This run uses the IHP SG13G2 PDK with a modified .lib file. The gates' delay, capacitance and power values were changed, so the results differ from those of the original IHP SG13G2. The other PDK files (.lef, .gds, wire RC) are unchanged.

[config.mk]
export PLATFORM = ihp-sg13g2
export DESIGN_NAME = ex_muldiv_unit
export DESIGN_NICKNAME = d
export VERILOG_FILES = /design/src/rtl/rv32i_types.sv /design/src/rtl/muldiv_div_iter.sv /design/src/rtl/ex_muldiv_unit.sv
export SDC_FILE = /design/constraint.sdc
export NUM_CORES = 2
export LEC_CHECK = 0
export BUFFER_PORTS_ARGS = -buffer_cell sg13g2_buf_2
export CORE_MARGIN = 22
export CORE_UTILIZATION = 50
export CTS_CLUSTER_DIAMETER = 30
export DETAILED_ROUTE_END_ITERATION = 8
export LIB_FILES = /design/modified/sg13g2_stdcell_typ_1p20V_25C.lib
export PLACE_DENSITY = 0.62
export SLEW_MARGIN = 20
export SYNTH_ARGS = -nofsm -noshare
export SYNTH_HDL_FRONTEND = slang
export SYNTH_SLANG_ARGS = --single-unit
[constraint.sdc]
create_clock -name clk -period 4.6 [get_ports clk]
set_input_delay 0.69 -clock clk [delete_from_list [all_inputs] [get_ports clk]]
set_output_delay 0.69 -clock clk [all_outputs]
set_load 0.03 [all_outputs]
[src/rtl/rv32i_types.sv]
// Shared RV32 datapath types, extended for the multi-cycle MUL/DIV unit.
//
// Contents:
//   muldiv_op_t     funct3 encoding of the eight RV32M operations.
//   muldiv_state_t  states of the MUL/DIV unit sequencer.
//   muldiv_req_t    request bundle {op, a, b, tag} at the core's native width.
//   MULDIV_*_FILL   fill bits for the divide-by-zero quotient and the signed
//                   overflow remainder; replicate to any operand width.
package rv32i_types;

  localparam int RV_XLEN  = 32;
  localparam int RV_TAG_W = 5;

  typedef enum logic [2:0] {
    OP_MUL    = 3'b000,
    OP_MULH   = 3'b001,
    OP_MULHSU = 3'b010,
    OP_MULHU  = 3'b011,
    OP_DIV    = 3'b100,
    OP_DIVU   = 3'b101,
    OP_REM    = 3'b110,
    OP_REMU   = 3'b111
  } muldiv_op_t;

  typedef enum logic [2:0] {
    ST_IDLE = 3'd0,
    ST_MUL  = 3'd1,
    ST_DIV  = 3'd2,
    ST_FIX  = 3'd3,
    ST_DONE = 3'd4
  } muldiv_state_t;

  typedef struct packed {
    muldiv_op_t            op;
    logic [RV_XLEN-1:0]    a;
    logic [RV_XLEN-1:0]    b;
    logic [RV_TAG_W-1:0]   tag;
  } muldiv_req_t;

  // Divide by zero: quotient is all ones, remainder is the dividend.
  localparam logic MULDIV_DIVZ_Q_FILL = 1'b1;
  // Signed overflow (MIN / -1): quotient is the dividend, remainder is zero.
  localparam logic MULDIV_OVF_R_FILL  = 1'b0;

  // Native-width patterns for consumers that work at RV_XLEN.
  localparam logic [RV_XLEN-1:0] MULDIV_DIVZ_QUOT = {RV_XLEN{MULDIV_DIVZ_Q_FILL}};
  localparam logic [RV_XLEN-1:0] MULDIV_OVF_REM   = {RV_XLEN{MULDIV_OVF_R_FILL}};

endpackage

[src/rtl/muldiv_div_iter.sv]
// Iterative restoring divider core for the MUL/DIV unit.
//
// Works on unsigned magnitudes and produces one quotient bit per cycle for
// XLEN cycles after start. Sign flags captured at start are applied to the
// quotient/remainder outputs combinationally, so the caller can sample the
// corrected result the cycle after 'last'.
//
// Ports:
//   clk, rst    clock and synchronous active-high reset
//   start       load dividend/divisor magnitudes and sign flags, begin
//   abort       stop iterating (counter cleared); has priority over start
//   dividend    |a|
//   divisor     |b| (non-zero; zero is handled by the caller)
//   neg_quot    negate the quotient on output
//   neg_rem     negate the remainder on output
//   last        high during the final iteration cycle
//   quotient    sign-corrected quotient
//   remainder   sign-corrected remainder
module muldiv_div_iter #(
  parameter int XLEN = 32
) (
  input  logic            clk,
  input  logic            rst,
  input  logic            start,
  input  logic            abort,
  input  logic [XLEN-1:0] dividend,
  input  logic [XLEN-1:0] divisor,
  input  logic            neg_quot,
  input  logic            neg_rem,
  output logic            last,
  output logic [XLEN-1:0] quotient,
  output logic [XLEN-1:0] remainder
);

  localparam int CNT_W = $clog2(XLEN + 1);

  logic [XLEN-1:0]  quo_reg, quo_next;
  logic [XLEN-1:0]  rem_reg, rem_next;
  logic [XLEN-1:0]  dvs_reg, dvs_next;
  logic [CNT_W-1:0] cnt_reg, cnt_next;
  logic             neg_q_reg, neg_q_next;
  logic             neg_r_reg, neg_r_next;

  logic [XLEN:0]    shifted;
  logic [XLEN:0]    trial;

  always_comb begin
    quo_next   = quo_reg;
    rem_next   = rem_reg;
    dvs_next   = dvs_reg;
    cnt_next   = cnt_reg;
    neg_q_next = neg_q_reg;
    neg_r_next = neg_r_reg;

    // Partial remainder shifted left with the next dividend bit brought in
    // from the top of the quotient register (dividend shifts out as quotient
    // bits shift in).
    shifted = {rem_reg, quo_reg[XLEN-1]};
    // Since rem < divisor, shifted < 2*divisor: bit XLEN of the trial
    // difference is set exactly when the subtraction would go negative.
    trial   = shifted - {1'b0, dvs_reg};

    if (abort) begin
      cnt_next = '0;
    end else if (start) begin
      quo_next   = dividend;
      rem_next   = '0;
      dvs_next   = divisor;
      cnt_next   = CNT_W'(XLEN);
      neg_q_next = neg_quot;
      neg_r_next = neg_rem;
    end else if (cnt_reg != '0) begin
      if (!trial[XLEN]) begin
        rem_next = trial[XLEN-1:0];
        quo_next = {quo_reg[XLEN-2:0], 1'b1};
      end else begin
        rem_next = shifted[XLEN-1:0];
        quo_next = {quo_reg[XLEN-2:0], 1'b0};
      end
      cnt_next = cnt_reg - CNT_W'(1);
    end
  end

  always_ff @(posedge clk) begin
    if (rst) begin
      quo_reg   <= '0;
      rem_reg   <= '0;
      dvs_reg   <= '0;
      cnt_reg   <= '0;
      neg_q_reg <= 1'b0;
      neg_r_reg <= 1'b0;
    end else begin
      quo_reg   <= quo_next;
      rem_reg   <= rem_next;
      dvs_reg   <= dvs_next;
      cnt_reg   <= cnt_next;
      neg_q_reg <= neg_q_next;
      neg_r_reg <= neg_r_next;
    end
  end

  assign last      = (cnt_reg == CNT_W'(1));
  assign quotient  = neg_q_reg ? -quo_reg : quo_reg;
  assign remainder = neg_r_reg ? -rem_reg : rem_reg;

endmodule

[src/rtl/ex_muldiv_unit.sv]
// Multi-cycle RV32M functional unit for the EX stage.
//
// Accepts one MUL/DIV-class operation over a valid/ready handshake, holds
// busy high while working, and returns result + destination tag over a second
// valid/ready handshake. Multiplies take MUL_CYCLES cycles in MUL; divides run
// an XLEN-cycle restoring divider followed by one sign-fix cycle. Divide by
// zero and signed overflow finish straight from IDLE.
//
// Build option: MULDIV_EARLY_OUT_EN -- when defined, divides with
// |a| < |b| (b != 0) also finish straight from IDLE (quotient 0, remainder a).
//
// Ports:
//   clk, rst     clock and synchronous active-high reset
//   req_valid    operation offered
//   req_ready    unit can accept (IDLE and no flush)
//   req_op       funct3 operation code
//   req_a/req_b  rs1 / rs2 operand values
//   req_tag      destination register tag
//   flush        kill any in-flight operation
//   resp_valid   result available (DONE)
//   resp_ready   consumer takes the result
//   resp_data    result value
//   resp_tag     tag of the result
//   busy         unit not idle; stalls EX
module ex_muldiv_unit
  import rv32i_types::*;
#(
  parameter int XLEN       = 32,
  parameter int MUL_CYCLES = 2,
  parameter int TAG_W      = 5
) (
  input  logic             clk,
  input  logic             rst,
  input  logic             req_valid,
  output logic             req_ready,
  input  logic [2:0]       req_op,
  input  logic [XLEN-1:0]  req_a,
  input  logic [XLEN-1:0]  req_b,
  input  logic [TAG_W-1:0] req_tag,
  input  logic             flush,
  output logic             resp_valid,
  input  logic             resp_ready,
  output logic [XLEN-1:0]  resp_data,
  output logic [TAG_W-1:0] resp_tag,
  output logic             busy
);

  localparam int MCNT_W = $clog2(MUL_CYCLES + 1);

  muldiv_state_t     state_reg, state_next;
  muldiv_op_t        op_reg, op_next;
  logic [XLEN-1:0]   a_reg, a_next;
  logic [XLEN-1:0]   b_reg, b_next;
  logic [TAG_W-1:0]  tag_reg, tag_next;
  logic [XLEN-1:0]   data_reg, data_next;
  logic [MCNT_W-1:0] mcnt_reg, mcnt_next;

  // ---------------------------------------------------------------------
  // Request decode (evaluated on the live request inputs at acceptance)
  // ---------------------------------------------------------------------
  muldiv_op_t      req_op_e;
  logic            div_signed;
  logic            a_neg, b_neg;
  logic [XLEN-1:0] a_mag, b_mag;
  logic            div_by_zero, div_ovf, early_out, div_short;
  logic [XLEN-1:0] short_result;

  assign req_op_e    = muldiv_op_t'(req_op);
  assign div_signed  = (req_op_e == OP_DIV) || (req_op_e == OP_REM);
  assign a_neg       = div_signed && req_a[XLEN-1];
  assign b_neg       = div_signed && req_b[XLEN-1];
  assign a_mag       = a_neg ? -req_a : req_a;
  assign b_mag       = b_neg ? -req_b : req_b;
  assign div_by_zero = (req_b == '0);
  assign div_ovf     = div_signed && (req_a == {1'b1, {(XLEN-1){1'b0}}}) && (req_b == '1);

`ifdef MULDIV_EARLY_OUT_EN
  assign early_out = !div_by_zero && (a_mag < b_mag);
`else
  assign early_out = 1'b0;
`endif

  assign div_short = div_by_zero || div_ovf || early_out;

  // req_op[1] selects REM/REMU over DIV/DIVU.
  always_comb begin
    short_result = '0;
    if (div_by_zero) begin
      short_result = req_op[1] ? req_a : {XLEN{MULDIV_DIVZ_Q_FILL}};
    end else if (div_ovf) begin
      short_result = req_op[1] ? {XLEN{MULDIV_OVF_R_FILL}} : req_a;
    end else begin
      short_result = req_op[1] ? req_a : '0;
    end
  end

  // ---------------------------------------------------------------------
  // Multiplier: operands extended to 2*XLEN per op signedness; the product
  // settles while the MUL down-counter runs.
  // ---------------------------------------------------------------------
  logic              mul_a_signed, mul_b_signed;
  logic [2*XLEN-1:0] mul_ext_a, mul_ext_b, product;
  logic [XLEN-1:0]   mul_result;

  assign mul_a_signed = (op_reg == OP_MUL) || (op_reg == OP_MULH) || (op_reg == OP_MULHSU);
  assign mul_b_signed = (op_reg == OP_MUL) || (op_reg == OP_MULH);
  assign mul_ext_a    = {{XLEN{mul_a_signed && a_reg[XLEN-1]}}, a_reg};
  assign mul_ext_b    = {{XLEN{mul_b_signed && b_reg[XLEN-1]}}, b_reg};
  assign product      = mul_ext_a * mul_ext_b;
  assign mul_result   = (op_reg == OP_MUL) ? product[XLEN-1:0] : product[2*XLEN-1:XLEN];

  // ---------------------------------------------------------------------
  // Divider
  // ---------------------------------------------------------------------
  logic            div_start, div_last;
  logic [XLEN-1:0] div_quot, div_rem;

  muldiv_div_iter #(
    .XLEN(XLEN)
  ) u_div_iter (
    .clk       (clk),
    .rst       (rst),
    .start     (div_start),
    .abort     (flush),
    .dividend  (a_mag),
    .divisor   (b_mag),
    .neg_quot  (a_neg ^ b_neg),
    .neg_rem   (a_neg),
    .last      (div_last),
    .quotient  (div_quot),
    .remainder (div_rem)
  );

  // ---------------------------------------------------------------------
  // Sequencer
  // ---------------------------------------------------------------------
  assign busy       = (state_reg != ST_IDLE);
  assign req_ready  = (state_reg == ST_IDLE) && !flush;
  assign resp_valid = (state_reg == ST_DONE);
  assign resp_data  = data_reg;
  assign resp_tag   = tag_reg;

  always_comb begin
    state_next = state_reg;
    op_next    = op_reg;
    a_next     = a_reg;
    b_next     = b_reg;
    tag_next   = tag_reg;
    data_next  = data_reg;
    mcnt_next  = mcnt_reg;
    div_start  = 1'b0;

    case (state_reg)
      ST_IDLE: begin
        if (req_valid && req_ready) begin
          op_next  = req_op_e;
          a_next   = req_a;
          b_next   = req_b;
          tag_next = req_tag;
          if (!req_op[2]) begin
            state_next = ST_MUL;
            mcnt_next  = MCNT_W'(MUL_CYCLES);
          end else if (div_short) begin
            state_next = ST_DONE;
            data_next  = short_result;
          end else begin
            state_next = ST_DIV;
            div_start  = 1'b1;
          end
        end
      end
      ST_MUL: begin
        if (mcnt_reg == MCNT_W'(1)) begin
          state_next = ST_DONE;
          data_next  = mul_result;
          mcnt_next  = '0;
        end else begin
          mcnt_next = mcnt_reg - MCNT_W'(1);
        end
      end
      ST_DIV: begin
        if (div_last) begin
          state_next = ST_FIX;
        end
      end
      ST_FIX: begin
        // Divider outputs are already sign-corrected; capture the one asked for.
        state_next = ST_DONE;
        data_next  = op_reg[1] ? div_rem : div_quot;
      end
      ST_DONE: begin
        if (resp_valid && resp_ready) begin
          state_next = ST_IDLE;
        end
      end
      default: begin
        state_next = ST_IDLE;
      end
    endcase

    // Flush drops whatever is in flight; a DONE handshake in the same cycle
    // still completes since both lead to IDLE.
    if (flush && (state_reg != ST_IDLE)) begin
      state_next = ST_IDLE;
      mcnt_next  = '0;
    end
  end

  always_ff @(posedge clk) begin
    if (rst) begin
      state_reg <= ST_IDLE;
      op_reg    <= OP_MUL;
      a_reg     <= '0;
      b_reg     <= '0;
      tag_reg   <= '0;
      data_reg  <= '0;
      mcnt_reg  <= '0;
    end else begin
      state_reg <= state_next;
      op_reg    <= op_next;
      a_reg     <= a_next;
      b_reg     <= b_next;
      tag_reg   <= tag_next;
      data_reg  <= data_next;
      mcnt_reg  <= mcnt_next;
    end
  end

endmodule

[ihp-sg13g2_excerpts/config.mk]
# From ihp-sg13g2/config.mk (excerpt)
# The design's config.mk overrides what is set with ?=.
export DONT_USE_CELLS += \
sg13g2_lgcp_1 \
sg13g2_sighold \
sg13g2_slgcp_1 \
sg13g2_dfrbp_2
export IO_PLACER_V ?= Metal2
export IO_PLACER_H ?= Metal3
export MIN_ROUTING_LAYER    ?= Metal2
export MAX_ROUTING_LAYER    ?= Metal5
[ihp-sg13g2_excerpts/tech.lef]
# From ihp-sg13g2/lef/sg13g2_tech.lef (excerpt)
LAYER Metal1
  TYPE ROUTING ;
  DIRECTION HORIZONTAL ;
  PITCH 0.42 ;
  WIDTH 0.16 ;
END Metal1
LAYER Metal2
  TYPE ROUTING ;
  DIRECTION VERTICAL ;
  PITCH 0.48 ;
  WIDTH 0.20 ;
END Metal2
LAYER Metal3
  TYPE ROUTING ;
  DIRECTION HORIZONTAL ;
  PITCH 0.42 ;
  WIDTH 0.20 ;
END Metal3
LAYER Metal4
  TYPE ROUTING ;
  DIRECTION VERTICAL ;
  PITCH 0.48 ;
  WIDTH 0.20 ;
END Metal4
LAYER Metal5
  TYPE ROUTING ;
  DIRECTION HORIZONTAL ;
  PITCH 0.42 ;
  WIDTH 0.20 ;
END Metal5
# From ihp-sg13g2/lef/sg13g2_stdcell.lef (excerpt)
SITE CoreSite
  CLASS CORE ;
  SIZE 0.48 BY 3.78 ;
END CoreSite
[ihp-sg13g2_excerpts/setRC.tcl]
# From ihp-sg13g2/setRC.tcl (excerpt)
# Resistance in kohm and capacitance in pF, per um of wire. Final timing uses extracted values instead.
set_layer_rc -layer Metal2 -resistance 2.53519E-03 -capacitance 1.69121E-04
set_layer_rc -layer Metal3 -resistance 1.54329E-03 -capacitance 1.82832E-04
set_layer_rc -layer Metal4 -resistance 6.31424E-04 -capacitance 1.66454E-04
set_layer_rc -layer Metal5 -resistance 6.84051E-04 -capacitance 8.57431E-05
set_wire_rc -signal -resistance 2.07259E-03 -capacitance 1.73072E-04
set_wire_rc -clock -resistance 2.48603E-03 -capacitance 1.44812E-04
[ihp-sg13g2_excerpts/modified/cells.lib]
/* modified .lib (not the original values) */
/* An excerpt, not the whole library; the values are the modified ones that the flow read. Cells:
   for some kinds of gate, the type with the most instances after synthesis. It also covers part of
   the worst setup path after layout. Some of that path's arcs have their delay table, with only the
   index points near the path's slews and loads. Of an arc's conditions, only those that set its
   delay on the path are kept. Further tables are examples, with their first few index points only.
   Everything else is left out. */
/* /design/modified/sg13g2_stdcell_typ_1p20V_25C.lib (modified) */
library (sg13g2_stdcell_typ_1p20V_25C) {
  delay_model : table_lookup;
  capacitive_load_unit (1,pf);
  leakage_power_unit : "1pW";
  time_unit : "1ns";
  voltage_unit : "1V";
  nom_voltage : 1.2;
  power_lut_template (POWER_7x7ds1) {
    variable_1 : input_transition_time;
    variable_2 : total_output_net_capacitance;
  }
  lu_table_template (TIMING_DELAY_7x7ds1) {
    variable_1 : input_net_transition;
    variable_2 : total_output_net_capacitance;
  }
  cell (sg13g2_a21oi_1) {
    area : 9.072;
    cell_leakage_power : 132.793;
    pin (Y) {
      direction : "output";
      function : "!((A1*A2)+B1)";
    }
    pin (A1) {
      direction : "input";
      capacitance : 0.00418935;
    }
    pin (A2) {
      direction : "input";
      capacitance : 0.00423879;
    }
    pin (B1) {
      direction : "input";
      capacitance : 0.00400082;
    }
  }
  cell (sg13g2_a221oi_1) {
    area : 14.5152;
    pin (Y) {
      direction : "output";
      function : "!((A1*A2)+(B1*B2)+C1)";
      timing () {
        related_pin : "C1";
        timing_sense : negative_unate;
        timing_type : combinational;
        when : "(!A1 * !A2 * B1 * !B2)";
        cell_rise (TIMING_DELAY_7x7ds1) {
          index_1 ("0.0186, 0.0966");
          index_2 ("0.001, 0.0234, 0.039");
          values ( \
            "0.0401514, 0.150404, 0.22552", \
            "0.058894, 0.171719, 0.247163" \
          );
        }
      }
    }
    pin (A1) {
      direction : "input";
      capacitance : 0.0041235;
    }
    pin (A2) {
      direction : "input";
      capacitance : 0.00417343;
    }
    pin (B1) {
      direction : "input";
      capacitance : 0.0040651;
    }
    pin (B2) {
      direction : "input";
      capacitance : 0.00419862;
    }
    pin (C1) {
      direction : "input";
      capacitance : 0.0039697;
    }
  }
  cell (sg13g2_and2_1) {
    area : 9.072;
    cell_leakage_power : 110.088;
    pin (X) {
      direction : "output";
      function : "(A*B)";
    }
    pin (A) {
      direction : "input";
      capacitance : 0.00251713;
    }
    pin (B) {
      direction : "input";
      capacitance : 0.00251076;
    }
  }
  cell (sg13g2_and4_1) {
    area : 14.5152;
    pin (X) {
      direction : "output";
      function : "(A*B*C*D)";
      timing () {
        related_pin : "C";
        timing_sense : positive_unate;
        timing_type : combinational;
        cell_fall (TIMING_DELAY_7x7ds1) {
          index_1 ("0.0186, 0.0966");
          index_2 ("0.001, 0.0234, 0.039");
          values ( \
            "0.0540104, 0.0973833, 0.123435", \
            "0.0826735, 0.126616, 0.152763" \
          );
        }
      }
    }
    pin (A) {
      direction : "input";
      capacitance : 0.00234607;
    }
    pin (B) {
      direction : "input";
      capacitance : 0.00247083;
    }
    pin (C) {
      direction : "input";
      capacitance : 0.00246628;
    }
    pin (D) {
      direction : "input";
      capacitance : 0.00247416;
    }
  }
  cell (sg13g2_buf_1) {
    area : 7.2576;
    cell_leakage_power : 91.5631;
    pin (X) {
      direction : "output";
      function : "A";
      timing () {
        related_pin : "A";
        timing_sense : positive_unate;
        timing_type : combinational;
        cell_fall (TIMING_DELAY_7x7ds1) {
          index_1 ("0.0186, 0.0966, 0.174, 0.3294");
          index_2 ("0.001, 0.0234");
          values ( \
            "0.0353079, 0.072287", \
            "0.0572725, 0.0952311", \
            "0.0706321, 0.109521", \
            "0.0889258, 0.130375" \
          );
        }
      }
    }
    pin (A) {
      direction : "input";
      capacitance : 0.00307821;
    }
  }
  cell (sg13g2_dfrbpq_1) {
    area : 48.9888;
    cell_leakage_power : 413.518;
    pin (Q) {
      direction : "output";
      function : "IQ";
      timing () {
        related_pin : "CLK";
        timing_sense : non_unate;
        timing_type : rising_edge;
        cell_rise (TIMING_DELAY_7x7ds1) {
          index_1 ("0.0186, 0.0966");
          index_2 ("0.001, 0.0234");
          values ( \
            "0.115671, 0.163951", \
            "0.143473, 0.192179" \
          );
        }
      }
    }
    pin (CLK) {
      direction : "input";
      capacitance : 0.00276968;
    }
    pin (D) {
      direction : "input";
      capacitance : 0.00141962;
    }
    pin (RESET_B) {
      direction : "input";
      capacitance : 0.00508666;
    }
    ff (IQ,IQN) {
      clear : "RESET_B'";
      clocked_on : "CLK";
      next_state : "D";
    }
  }
  cell (sg13g2_inv_1) {
    area : 5.4432;
    cell_leakage_power : 95.7649;
    pin (Y) {
      direction : "output";
      function : "!(A)";
      timing () {
        related_pin : "A";
        timing_sense : negative_unate;
        timing_type : combinational;
        cell_rise (TIMING_DELAY_7x7ds1) {
          index_1 ("0.0186, 0.0966, 0.174");
          index_2 ("0.001, 0.0234, 0.039");
          values ( \
            "0.0127501, 0.0526361, 0.0794449", \
            "0.0246967, 0.078975, 0.106852", \
            "0.0306648, 0.0998386, 0.130967" \
          );
        }
      }
    }
    pin (A) {
      direction : "input";
      capacitance : 0.00338359;
    }
  }
  cell (sg13g2_mux2_1) {
    area : 18.144;
    cell_leakage_power : 285.753;
    pin (X) {
      direction : "output";
      function : "(!S*A0)+(S*A1)";
      timing () {
        related_pin : "A0";
        timing_sense : positive_unate;
        timing_type : combinational;
        cell_rise (TIMING_DELAY_7x7ds1) {
          index_1 ("0.0186, 0.0966");
          index_2 ("0.001, 0.0234");
          values ( \
            "0.0653205, 0.123709", \
            "0.0946831, 0.153347" \
          );
        }
      }
    }
    pin (A0) {
      direction : "input";
      capacitance : 0.00392058;
    }
    pin (A1) {
      direction : "input";
      capacitance : 0.0040673;
    }
    pin (S) {
      direction : "input";
      capacitance : 0.00712094;
    }
  }
  cell (sg13g2_nand2_1) {
    area : 7.2576;
    cell_leakage_power : 71.4961;
    pin (Y) {
      direction : "output";
      function : "!(A*B)";
      internal_power () {
        related_pin : "B";
        rise_power (POWER_7x7ds1) {
          index_1 ("0.0186, 0.0966");
          index_2 ("0.001, 0.0234");
          values ( \
            "0.00262787, 0.00282663", \
            "0.00242235, 0.00264324" \
          );
        }
      }
    }
    pin (A) {
      direction : "input";
      capacitance : 0.00265506;
    }
    pin (B) {
      direction : "input";
      capacitance : 0.00273987;
    }
  }
  cell (sg13g2_nand4_1) {
    area : 10.8864;
    pin (Y) {
      direction : "output";
      function : "!(A*B*C*D)";
      timing () {
        related_pin : "B";
        timing_sense : negative_unate;
        timing_type : combinational;
        cell_fall (TIMING_DELAY_7x7ds1) {
          index_1 ("0.0966, 0.174");
          index_2 ("0.001, 0.0234");
          values ( \
            "0.0971045, 0.281225", \
            "0.115536, 0.311595" \
          );
        }
      }
    }
    pin (A) {
      direction : "input";
      capacitance : 0.00264135;
    }
    pin (B) {
      direction : "input";
      capacitance : 0.00276951;
    }
    pin (C) {
      direction : "input";
      capacitance : 0.00278674;
    }
    pin (D) {
      direction : "input";
      capacitance : 0.00275939;
    }
  }
  cell (sg13g2_nor2_1) {
    area : 7.2576;
    cell_leakage_power : 113.605;
    pin (Y) {
      direction : "output";
      function : "!(A+B)";
    }
    pin (A) {
      direction : "input";
      capacitance : 0.0040441;
    }
    pin (B) {
      direction : "input";
      capacitance : 0.00388235;
    }
  }
  cell (sg13g2_nor3_1) {
    area : 9.072;
    pin (Y) {
      direction : "output";
      function : "!(A+B+C)";
      timing () {
        related_pin : "A";
        timing_sense : negative_unate;
        timing_type : combinational;
        cell_fall (TIMING_DELAY_7x7ds1) {
          index_1 ("0.0966, 0.174, 0.3294");
          index_2 ("0.001, 0.0234");
          values ( \
            "0.0507449, 0.108079", \
            "0.0666342, 0.139135", \
            "0.088445, 0.186355" \
          );
        }
      }
    }
    pin (A) {
      direction : "input";
      capacitance : 0.0040046;
    }
    pin (B) {
      direction : "input";
      capacitance : 0.00401961;
    }
    pin (C) {
      direction : "input";
      capacitance : 0.00385535;
    }
  }
  cell (sg13g2_o21ai_1) {
    area : 9.072;
    cell_leakage_power : 150.702;
    pin (Y) {
      direction : "output";
      function : "!((A1+A2)*B1)";
      timing () {
        related_pin : "A1";
        timing_sense : negative_unate;
        timing_type : combinational;
        cell_fall (TIMING_DELAY_7x7ds1) {
          index_1 ("0.0186, 0.0966");
          index_2 ("0.001, 0.0234, 0.039");
          values ( \
            "0.0463427, 0.141384, 0.206096", \
            "0.0732122, 0.176555, 0.241735" \
          );
        }
      }
      internal_power () {
        related_pin : "B1";
        rise_power (POWER_7x7ds1) {
          index_1 ("0.0186, 0.0966, 0.174");
          index_2 ("0.001, 0.0234, 0.039");
          values ( \
            "0.00162257, 0.00211461, 0.00210731", \
            "0.00147563, 0.00188848, 0.00192582", \
            "0.00161769, 0.00174989, 0.00188053" \
          );
        }
      }
    }
    pin (A1) {
      direction : "input";
      capacitance : 0.00306811;
    }
    pin (A2) {
      direction : "input";
      capacitance : 0.00303995;
    }
    pin (B1) {
      direction : "input";
      capacitance : 0.00292076;
    }
  }
  cell (sg13g2_or2_1) {
    area : 9.072;
    cell_leakage_power : 88.4691;
    pin (X) {
      direction : "output";
      function : "(A+B)";
      timing () {
        related_pin : "A";
        timing_sense : positive_unate;
        timing_type : combinational;
        cell_rise (TIMING_DELAY_7x7ds1) {
          index_1 ("0.0186, 0.0966, 0.174");
          index_2 ("0.001, 0.0234, 0.039");
          values ( \
            "0.038893, 0.0844153, 0.114384", \
            "0.064536, 0.110419, 0.140425", \
            "0.0810729, 0.127556, 0.157533" \
          );
        }
      }
    }
    pin (A) {
      direction : "input";
      capacitance : 0.00316;
    }
    pin (B) {
      direction : "input";
      capacitance : 0.00294031;
    }
  }
  cell (sg13g2_tiehi) {
    area : 7.2576;
    cell_leakage_power : 62.7114;
    pin (L_HI) {
      direction : "output";
      function : "1";
    }
  }
  cell (sg13g2_xnor2_1) {
    area : 14.5152;
    cell_leakage_power : 284.36;
    pin (Y) {
      direction : "output";
      function : "!(A^B)";
      timing () {
        related_pin : "B";
        timing_sense : positive_unate;
        timing_type : combinational;
        when : "A";
        cell_fall (TIMING_DELAY_7x7ds1) {
          index_1 ("0.0966, 0.174");
          index_2 ("0.001, 0.0234, 0.039");
          values ( \
            "0.0686123, 0.13043, 0.172566", \
            "0.0823337, 0.144915, 0.187036" \
          );
        }
      }
      internal_power () {
        related_pin : "B";
        rise_power (POWER_7x7ds1) {
          index_1 ("0.0186, 0.0966, 0.174");
          index_2 ("0.001, 0.0234, 0.039");
          values ( \
            "0.00906831, 0.00903062, 0.00882489", \
            "0.00868392, 0.00886364, 0.00881996", \
            "0.00869028, 0.00887953, 0.00881684" \
          );
        }
      }
    }
    pin (A) {
      direction : "input";
      capacitance : 0.00697102;
    }
    pin (B) {
      direction : "input";
      capacitance : 0.0063095;
    }
  }
}
(results with the modified .lib)
After elaboration in Yosys (flattened, before gate mapping)
Cells that the tools add are included.
{"block": "totals", "register_bits": 213, "input_bits": 77, "output_inout_bits": 40}
{"block": "op_classes", "add_sub_neg": 7, "multipliers": 1, "n_eq_ne": 19, "muxes": 39, "bitwise_logic": 2, "n_reduce_logical": 32}
{"op": "32-bit 2-to-1 mux", "n": 20}
{"op": "32-bit negator", "n": 4}
{"op": "32-bit one-hot mux with 3 select lines", "n": 1}
{"op": "32-bit == test (second input constant)", "n": 2}
{"op": "33-bit by 33-bit multiplier with 64-bit output", "n": 1}
{"op": "33-bit by 32-bit subtractor with 33-bit output", "n": 1}
{"op": "32-bit zero test", "n": 1}
{"op": "3-bit 2-to-1 mux", "n": 6}
{"op": "3-bit one-hot mux with 5 select lines", "n": 1}
{"op": "6-bit 2-to-1 mux", "n": 2}
{"op": "1-bit logical AND", "n": 10}
{"op": "2-bit != test (second input constant)", "n": 5}
{"op": "3-bit by 2-bit == test with 1-bit output (second input constant)", "n": 3}
{"op": "3-bit == test (second input constant)", "n": 3}
{"op": "3-bit by 1-bit == test with 1-bit output (second input constant)", "n": 2}
{"op": "6-bit by 1-bit == test with 1-bit output (second input constant)", "n": 1}
{"op": "3-bit zero test", "n": 2}
{"op": "2-bit 2-to-1 mux", "n": 3}
{"op": "2-bit AND reduction", "n": 3}
{"op": "3-bit nonzero test", "n": 2}
{"op": "6-bit nonzero test", "n": 1}
{"op": "6-bit by 1-bit subtractor with 6-bit output (second input constant)", "n": 1}
{"op": "1-bit 2-to-1 mux", "n": 5}
{"op": "5-bit AND reduction", "n": 1}
{"op": "other kinds (13)", "n": 19}

Depth between registers and ports, before layout
{"block": "depth", "ltp_word": 11, "depth_mapped": 49}

Modules after synthesis
From an unflattened synthesis, not the netlist that was laid out.
{"block": "hier_totals", "cells_unflattened": 12109, "hier_area_um2": 134844.3}
{"module": "ex_muldiv_unit", "instances": 1, "cells_each": 10986, "area_each_um2": 119746.9, "seq_area_each_um2": 5339.8}
{"module": "muldiv_div_iter", "instances": 1, "cells_each": 1123, "area_each_um2": 15097.4, "seq_area_each_um2": 5094.8}

Least setup slack after synthesis
OpenSTA, ideal clock, no wires.
{"block": "synth_timing", "path_type": "register to register", "start": "reg a_reg[2]", "end": "reg data_reg[28] (netlist: resp_data[28])", "t_arrival_ps": 3757, "required_ps": 4509, "setup_slack_ps": 752, "path_stages_with_launch": 49, "path_buffers": 16, "synth_period_minus_slack_ps": 3848, "cell_sequence": "dfrbpq_1 -> buf_8 -> buf_16 -> buf_16 -> buf_16 -> buf_16 -> buf_8 -> buf_8 -> xnor2_1 -> and4_1 -> buf_1 -> xor2_1 -> xnor2_1 -> buf_2 -> mux2_1 -> buf_1 -> nand3_1 -> buf_1 -> [... 13 more ...] -> o21ai_1 -> o21ai_1 -> buf_4 -> a21oi_2 -> a221oi_1 -> o21ai_1 -> buf_2 -> a21o_2 -> nand2_2 -> o21ai_1 -> a221oi_1 -> o21ai_1 -> and2_1 -> buf_4 -> nor2_2 -> mux2_1 -> a221oi_1 -> nor3_2"}
{"block": "synth_between", "elab_chain_cells": 4}
{"element": "start, declared", "line": "ex_muldiv_unit.sv:52", "source": "logic [XLEN-1:0] a_reg, a_next;"}
{"element": "start signal, assigned", "line": "ex_muldiv_unit.sv:221", "source": "a_reg <= a_next;"}
{"element": "33-bit by 33-bit multiplier with 64-bit output", "line": "ex_muldiv_unit.sv:109", "source": "assign product = mul_ext_a * mul_ext_b;"}
{"element": "32-bit 2-to-1 mux", "line": "ex_muldiv_unit.sv:110", "source": "assign mul_result = (op_reg == OP_MUL) ? product[XLEN-1:0] : product[2*XLEN-1:XLEN];"}
{"element": "32-bit 2-to-1 mux", "line": "ex_muldiv_unit.sv:173", "source": "if (mcnt_reg == MCNT_W'(1)) begin"}
{"element": "32-bit one-hot mux with 3 select lines", "line": "ex_muldiv_unit.sv:153", "source": "case (state_reg)"}
{"element": "end signal, assigned", "line": "ex_muldiv_unit.sv:224", "source": "data_reg <= data_next;"}
{"element": "end, declared", "line": "ex_muldiv_unit.sv:55", "source": "logic [XLEN-1:0] data_reg, data_next;"}
No other way between the ends. The select of a mux whose other input is x is not followed.
A chain may end at the register's enable or synchronous reset.

Worst setup path after layout
{"block": "layout_timing", "start": "reg a_reg[6]", "end": "reg data_reg[31] (netlist: resp_data[31])"}
Same word-level chain as after synthesis.

Cells and area after synthesis, for the excerpt's cell types
{"cell_type": "nand2_1", "n": 2023, "total_area_um2": 14682.1}
{"cell_type": "xnor2_1", "n": 1808, "total_area_um2": 26243.5}
{"cell_type": "o21ai_1", "n": 1193, "total_area_um2": 10822.9}
{"cell_type": "buf_1", "n": 879, "total_area_um2": 6379.4}
{"cell_type": "a21oi_1", "n": 821, "total_area_um2": 7448.1}
{"cell_type": "nor2_1", "n": 806, "total_area_um2": 5849.6}
{"cell_type": "and2_1", "n": 293, "total_area_um2": 2658.1}
{"cell_type": "inv_1", "n": 254, "total_area_um2": 1382.6}
{"cell_type": "or2_1", "n": 243, "total_area_um2": 2204.5}
{"cell_type": "nand4_1", "n": 233, "total_area_um2": 2536.5}
{"cell_type": "dfrbpq_1", "n": 213, "total_area_um2": 10434.6}
{"cell_type": "nor3_1", "n": 182, "total_area_um2": 1651.1}
{"cell_type": "a221oi_1", "n": 104, "total_area_um2": 1509.6}
{"cell_type": "mux2_1", "n": 34, "total_area_um2": 616.9}
{"cell_type": "and4_1", "n": 31, "total_area_um2": 450.0}
{"cell_type": "tiehi", "n": 1, "total_area_um2": 7.3}
{"cell_type": "other types (28)", "n": 2526, "total_area_um2": 33315.3}
{"cell_type": "total", "n": 11644, "total_area_um2": 128192.0}

Slew, load and delay along the final worst setup path
Extracted parasitics: loads include the wires, and delays are computed at the effective capacitance, not at the whole load.
{"block": "layout_launch", "path_type": "register to register", "launch_clock_arrival_ns": 0.2242}
{"cell_type": "dfrbpq_1", "arc": "CLK -> Q", "edges": "rise -> rise", "input_wire_delay_ns": 0.0000, "input_transition_ns": 0.0137, "load_cap_pF": 0.0132, "arc_delay_ns": 0.1402}
{"cell_type": "buf_8", "arc": "A -> X", "edges": "rise -> rise", "input_wire_delay_ns": 0.0001, "input_transition_ns": 0.0462, "load_cap_pF": 0.0711, "arc_delay_ns": 0.0633}
{"cell_type": "nand2_1", "arc": "B -> Y", "edges": "rise -> fall", "input_wire_delay_ns": 0.0019, "input_transition_ns": 0.0323, "load_cap_pF": 0.0176, "arc_delay_ns": 0.1099}
{"cell_type": "xnor2_1", "arc": "B -> Y", "edges": "fall -> fall", "input_wire_delay_ns": 0.0001, "input_transition_ns": 0.1152, "load_cap_pF": 0.0076, "arc_delay_ns": 0.0902}
{"cell_type": "xnor2_1", "arc": "A -> Y", "edges": "fall -> fall", "input_wire_delay_ns": 0.0000, "input_transition_ns": 0.0432, "load_cap_pF": 0.0297, "arc_delay_ns": 0.1352}
{"cell_type": "o21ai_1", "arc": "A2 -> Y", "edges": "fall -> rise", "input_wire_delay_ns": 0.0003, "input_transition_ns": 0.1224, "load_cap_pF": 0.0069, "arc_delay_ns": 0.1392}
{"cell_type": "nand4_1", "arc": "B -> Y", "edges": "rise -> fall", "input_wire_delay_ns": 0.0001, "input_transition_ns": 0.1131, "load_cap_pF": 0.0096, "arc_delay_ns": 0.1722}
{"cell_type": "buf_2", "arc": "A -> X", "edges": "fall -> fall", "input_wire_delay_ns": 0.0001, "input_transition_ns": 0.1420, "load_cap_pF": 0.0192, "arc_delay_ns": 0.0914}
{"cell_type": "xor2_1", "arc": "B -> X", "edges": "fall -> rise", "input_wire_delay_ns": 0.0004, "input_transition_ns": 0.0298, "load_cap_pF": 0.0197, "arc_delay_ns": 0.1092}
{"cell_type": "o21ai_1", "arc": "A2 -> Y", "edges": "rise -> fall", "input_wire_delay_ns": 0.0002, "input_transition_ns": 0.1234, "load_cap_pF": 0.0140, "arc_delay_ns": 0.1319}
{"cell_type": "buf_1", "arc": "A -> X", "edges": "fall -> fall", "input_wire_delay_ns": 0.0000, "input_transition_ns": 0.1088, "load_cap_pF": 0.0093, "arc_delay_ns": 0.0735}
{"cell_type": "and4_1", "arc": "C -> X", "edges": "fall -> fall", "input_wire_delay_ns": 0.0001, "input_transition_ns": 0.0267, "load_cap_pF": 0.0098, "arc_delay_ns": 0.0739}
{"cell_type": "[... 20 more ...]"}
{"cell_type": "a21oi_2", "arc": "A1 -> Y", "edges": "fall -> rise", "input_wire_delay_ns": 0.0002, "input_transition_ns": 0.0228, "load_cap_pF": 0.0089, "arc_delay_ns": 0.0446}
{"cell_type": "o21ai_1", "arc": "A1 -> Y", "edges": "rise -> fall", "input_wire_delay_ns": 0.0001, "input_transition_ns": 0.0440, "load_cap_pF": 0.0164, "arc_delay_ns": 0.1221}
{"cell_type": "o21ai_1", "arc": "A2 -> Y", "edges": "fall -> rise", "input_wire_delay_ns": 0.0003, "input_transition_ns": 0.1206, "load_cap_pF": 0.0070, "arc_delay_ns": 0.1393}
{"cell_type": "buf_2", "arc": "A -> X", "edges": "rise -> rise", "input_wire_delay_ns": 0.0001, "input_transition_ns": 0.1136, "load_cap_pF": 0.0150, "arc_delay_ns": 0.0808}
{"cell_type": "a21oi_2", "arc": "A1 -> Y", "edges": "rise -> fall", "input_wire_delay_ns": 0.0002, "input_transition_ns": 0.0294, "load_cap_pF": 0.0143, "arc_delay_ns": 0.0454}
{"cell_type": "buf_1", "arc": "A -> X", "edges": "fall -> fall", "input_wire_delay_ns": 0.0001, "input_transition_ns": 0.0467, "load_cap_pF": 0.0037, "arc_delay_ns": 0.0478}
{"cell_type": "o21ai_1", "arc": "A2 -> Y", "edges": "fall -> rise", "input_wire_delay_ns": 0.0000, "input_transition_ns": 0.0151, "load_cap_pF": 0.0105, "arc_delay_ns": 0.1241}
{"cell_type": "nor3_1", "arc": "A -> Y", "edges": "rise -> fall", "input_wire_delay_ns": 0.0002, "input_transition_ns": 0.1355, "load_cap_pF": 0.0042, "arc_delay_ns": 0.0680}
{"cell_type": "a221oi_1", "arc": "C1 -> Y", "edges": "fall -> rise", "input_wire_delay_ns": 0.0000, "input_transition_ns": 0.0487, "load_cap_pF": 0.0080, "arc_delay_ns": 0.0822}
{"cell_type": "xnor2_1", "arc": "A -> Y", "edges": "rise -> rise", "input_wire_delay_ns": 0.0000, "input_transition_ns": 0.1134, "load_cap_pF": 0.0068, "arc_delay_ns": 0.0834}
{"cell_type": "o21ai_1", "arc": "A1 -> Y", "edges": "rise -> fall", "input_wire_delay_ns": 0.0001, "input_transition_ns": 0.0614, "load_cap_pF": 0.0069, "arc_delay_ns": 0.0871}
{"cell_type": "a221oi_1", "arc": "B1 -> Y", "edges": "fall -> rise", "input_wire_delay_ns": 0.0000, "input_transition_ns": 0.0611, "load_cap_pF": 0.0030, "arc_delay_ns": 0.0843}
{"block": "layout_capture", "t_arrival_ns": 4.7115, "required_ns": 4.7571, "setup_slack_ns": 0.0455}

(results with the modified .lib)
==> results.py <==
metrics = {
    "final_layout": {
        "final_util_pct": 53.48,
        "fin_nets": 12530,
        "drive_above_1_share_pct": 8.876,
        "mostFrequentLayoutCells": "1,951 x nand2_1, 1,808 x xnor2_1, 1,304 x buf_1",
        "layout_commonest_cell": "nand2_1",
        "area_delta_synth_final_pct": 6.094,
    },
    "critical_path": {
        "required_ps": 4760,
        "critical_path_class": "reg2reg",
        "crit_top_cell": "o21ai_1",
        "worst-path-max-fanout": 6,
        "worst_setup_path_start_kind": "flip-flop",
        "crit_family": "compound AO/OA/AOI/OAI gates",
        "crit_slowest_cell": "nand4_1",
        "crit_arrival_ps": 4710,
        "critPathBufInv": 10,
        "worst_setup_path_end_kind": "flip-flop",
        "slowest_delay_ps": 320,
    },
    "clock_tree": {
        "clkLatencyLatePin_ps": 250,
        "clockBufferDepth": 3,
        "tritoncts": "built",
        "cts_buffers": 90,
        "cts.clk_slew.worst_paths_ps": 10,
        "h-tree-depth": 4,
        "numClockSinks": 213,
        "clock-root-buffer": "buf_16",
        "cts_hold_buffers": 0,
    },
    "sta": {
        "fin_crit_ps": 4554,
        "finClkSkew_ps": 39.18,
        "worst_slew_pin_slew_ps": 464.5,
        "hold_violations": 0,
        "setup_tns_ps": 0,
        "drv_fanout": 1,
        "fin_crit_sh_pct": 99.01,
        "maxSlewViolCount": 0,
        "fmax_mhz": 219.6,
        "rsz0062_at_grt": "true",
        "setup_viol": 0,
        "slew-limit-headroom_pct": 81.47,
    },
    "floorplanning": {
        "start_util_pct": 50.40,
        "core-area_um2": 254300,
        "die_h_um": 550.4,
        "die_x_um": 550.4,
        "n_tap_cell": 0,
        "rows": 133,
        "dieArea_um2": 302900,
        "pin_count": 117,
    },
    "route": {
        "dr.pass1.iters": 5,
        "metal3_length_um": 150400,
        "wl_um": 334100,
        "via_count": 78410,
        "wl_per_cell_um": 26.71,
        "ant_nets": 0,
        "drc": 0,
        "vias_per_cell": 6.269,
        "metal2Wirelength_um": 156700,
        "drt-initial-drc-count": 5542,
        "route.metal4.wl_um": 26450,
    },
    "grt": {
        "track_usage_pct": 13.40,
        "antenna_found_initial": 0,
        "grt-ovfl-total": 0,
        "grt_max_degree": 17,
        "grt_pass1_vias": 70320,
        "grt_pass1_wl_um": 486800,
    },
    "synth": {
        "synthesis.area_um2": 128200,
        "synth_cell_types": 44,
        "synth_warnings": 1,
        "synth_area_leader_cell": "xnor2_1",
        "synth_top_area_share_pct": 20.47,
        "synth.avg_cell_area_um2": 11.01,
        "synthCells": 11640,
        "ys_ff_latch": 213,
        "synth-seq-area-share_pct": 8.140,
        "synth_area_leaders": "xnor2_1 20%, nand2_1 11%, o21ai_1 8.4%",
    },
    "min_path": {
        "hp-class": "reg2reg",
    },
    "placed_design": {
        "port_buffers": 116,
        "routabilityCongestion": 0.5502,
        "hpwl_um": 278300,
    },
    "pwr": {
        "peakVddDrop_mv": 8.355,
        "power_density_nw_per_um2": 90.04,
        "p_leak_nw": 8649,
    },
    "run": {
        "drv_cap": 0,
    },
    "status": {
        "violations": "fanout limit",
        "status": "finished, violations left",
    },
}
-- report_power, final --
| group | switching [mW] | internal, mW | total (mW) |
|---|---|---|---|
| Clock | 1.27 | 3.29 | 4.57 |
| Combinational | 3.03 | 1.90 | 4.93 |
| Sequential | 0.107 | 2.64 | 2.74 |
| Total | 4.41 | 7.82 | 12.2 |
-- worst paths after layout --
kind / from / endpoint / slack (ps) / cells past startpoint
max: a_reg[6] / resp_data[31] / 50 / 43
min: resp_data[1] / resp_data[1] / 220 / 2
max reg2reg: a_reg[6] / resp_data[31] / 50 / 43
min reg2reg: resp_data[1] / resp_data[1] / 220 / 2
-- synthesized netlist by cell type, drive strengths merged --
master          n
nand2        2071
xnor2        1808
buf          1446
o21ai        1193
a21oi         833
nor2          815
xor2          575
and2          294
a22oi         260
inv           254
nand2b        251
or2           244
a21o          235
nand4         233
dfrbpq        213
nor3          192
nand3         175
nor2b         170
a221oi        104
or3            69
and3           60
nor4           40
mux2           34
and4           31
nand3b         27
or4            15
dlygate4sd2     1
tiehi           1
-- kinds of logic (layout without fill, tap and decap cells) --
group	count (synthesis)	after routing	synth area share, %
buffers and inverters	1701	2351	13.86
DFF	213	213	8.140
xor gates and xnor gates	2383	2383	26.98
AOI/OAI and AO/OA	2625	2625	20.10
other	1	214	0.005662
and+or+nand+nor	4687	4687	30.44
muxes	34	34	0.4812
-- worst register-to-register path: cells and delay by family (launching register included) --
kind / cells / stage delay [ps]
AND/OR/NAND/NOR: 7 / 970
buffers and inverters: 10 / 780
XOR/XNOR: 5 / 530
flip-flops: 1 / 140
AO/OA/AOI/OAI: 21 / 2040
-- per-layer routing --
layer / global-route usage, % / share of wire [%] / vias to the layer above
Metal1: - / - / 39400
Metal2: 31.39 / 47 / 35390
Metal3: 22.37 / 45 / 3549
Metal4: 0.7042 / 7.9 / 64
Metal5: 0 / 0.13 / -
-- what timing repair did --
| item | 4_1_cts | 5_1_grt |
|---|---|---|
| resized for setup | 11 | 340 |
| setup buffers | 53 | 508 |
| endpoints found under the setup margin | 14 | 114 |
| pin swaps | 41 | 460 |
-- metrics by stage --
step | instances | setup WS (ps) | power, mW | hold slack, ps | cell area [um^2]
3_3_place_gp | 11800 | -119.2 | 7.305 | 217.2 | 125000
5_1_grt | 12510 | -251.3 | 12.73 | 232.8 | 136000
3_5_place_dp | 11800 | -204.3 | 7.386 | 221.3 | 125000
2_1_floorplan | 11860 | 752.1 | 6.485 | 211.3 | 129700
6_report | 12510 | 45.54 | 12.25 | 223.5 | 136000
4_1_cts | 12000 | -0.5520 | 11.98 | 224.2 | 130600
-- area by class of cell --
type                       instances  area, um^2
fill                           15610      118300
multi-input combinational       9729      100800
timing repair buffer            1948       16720
sequential                       213       10500
clock buffer                     140        4955
tie                              213        1546
inverter                         254        1383
clock inverter                     9       65.32
antenna                            1       5.443
Power figures use the tool's default switching activity.
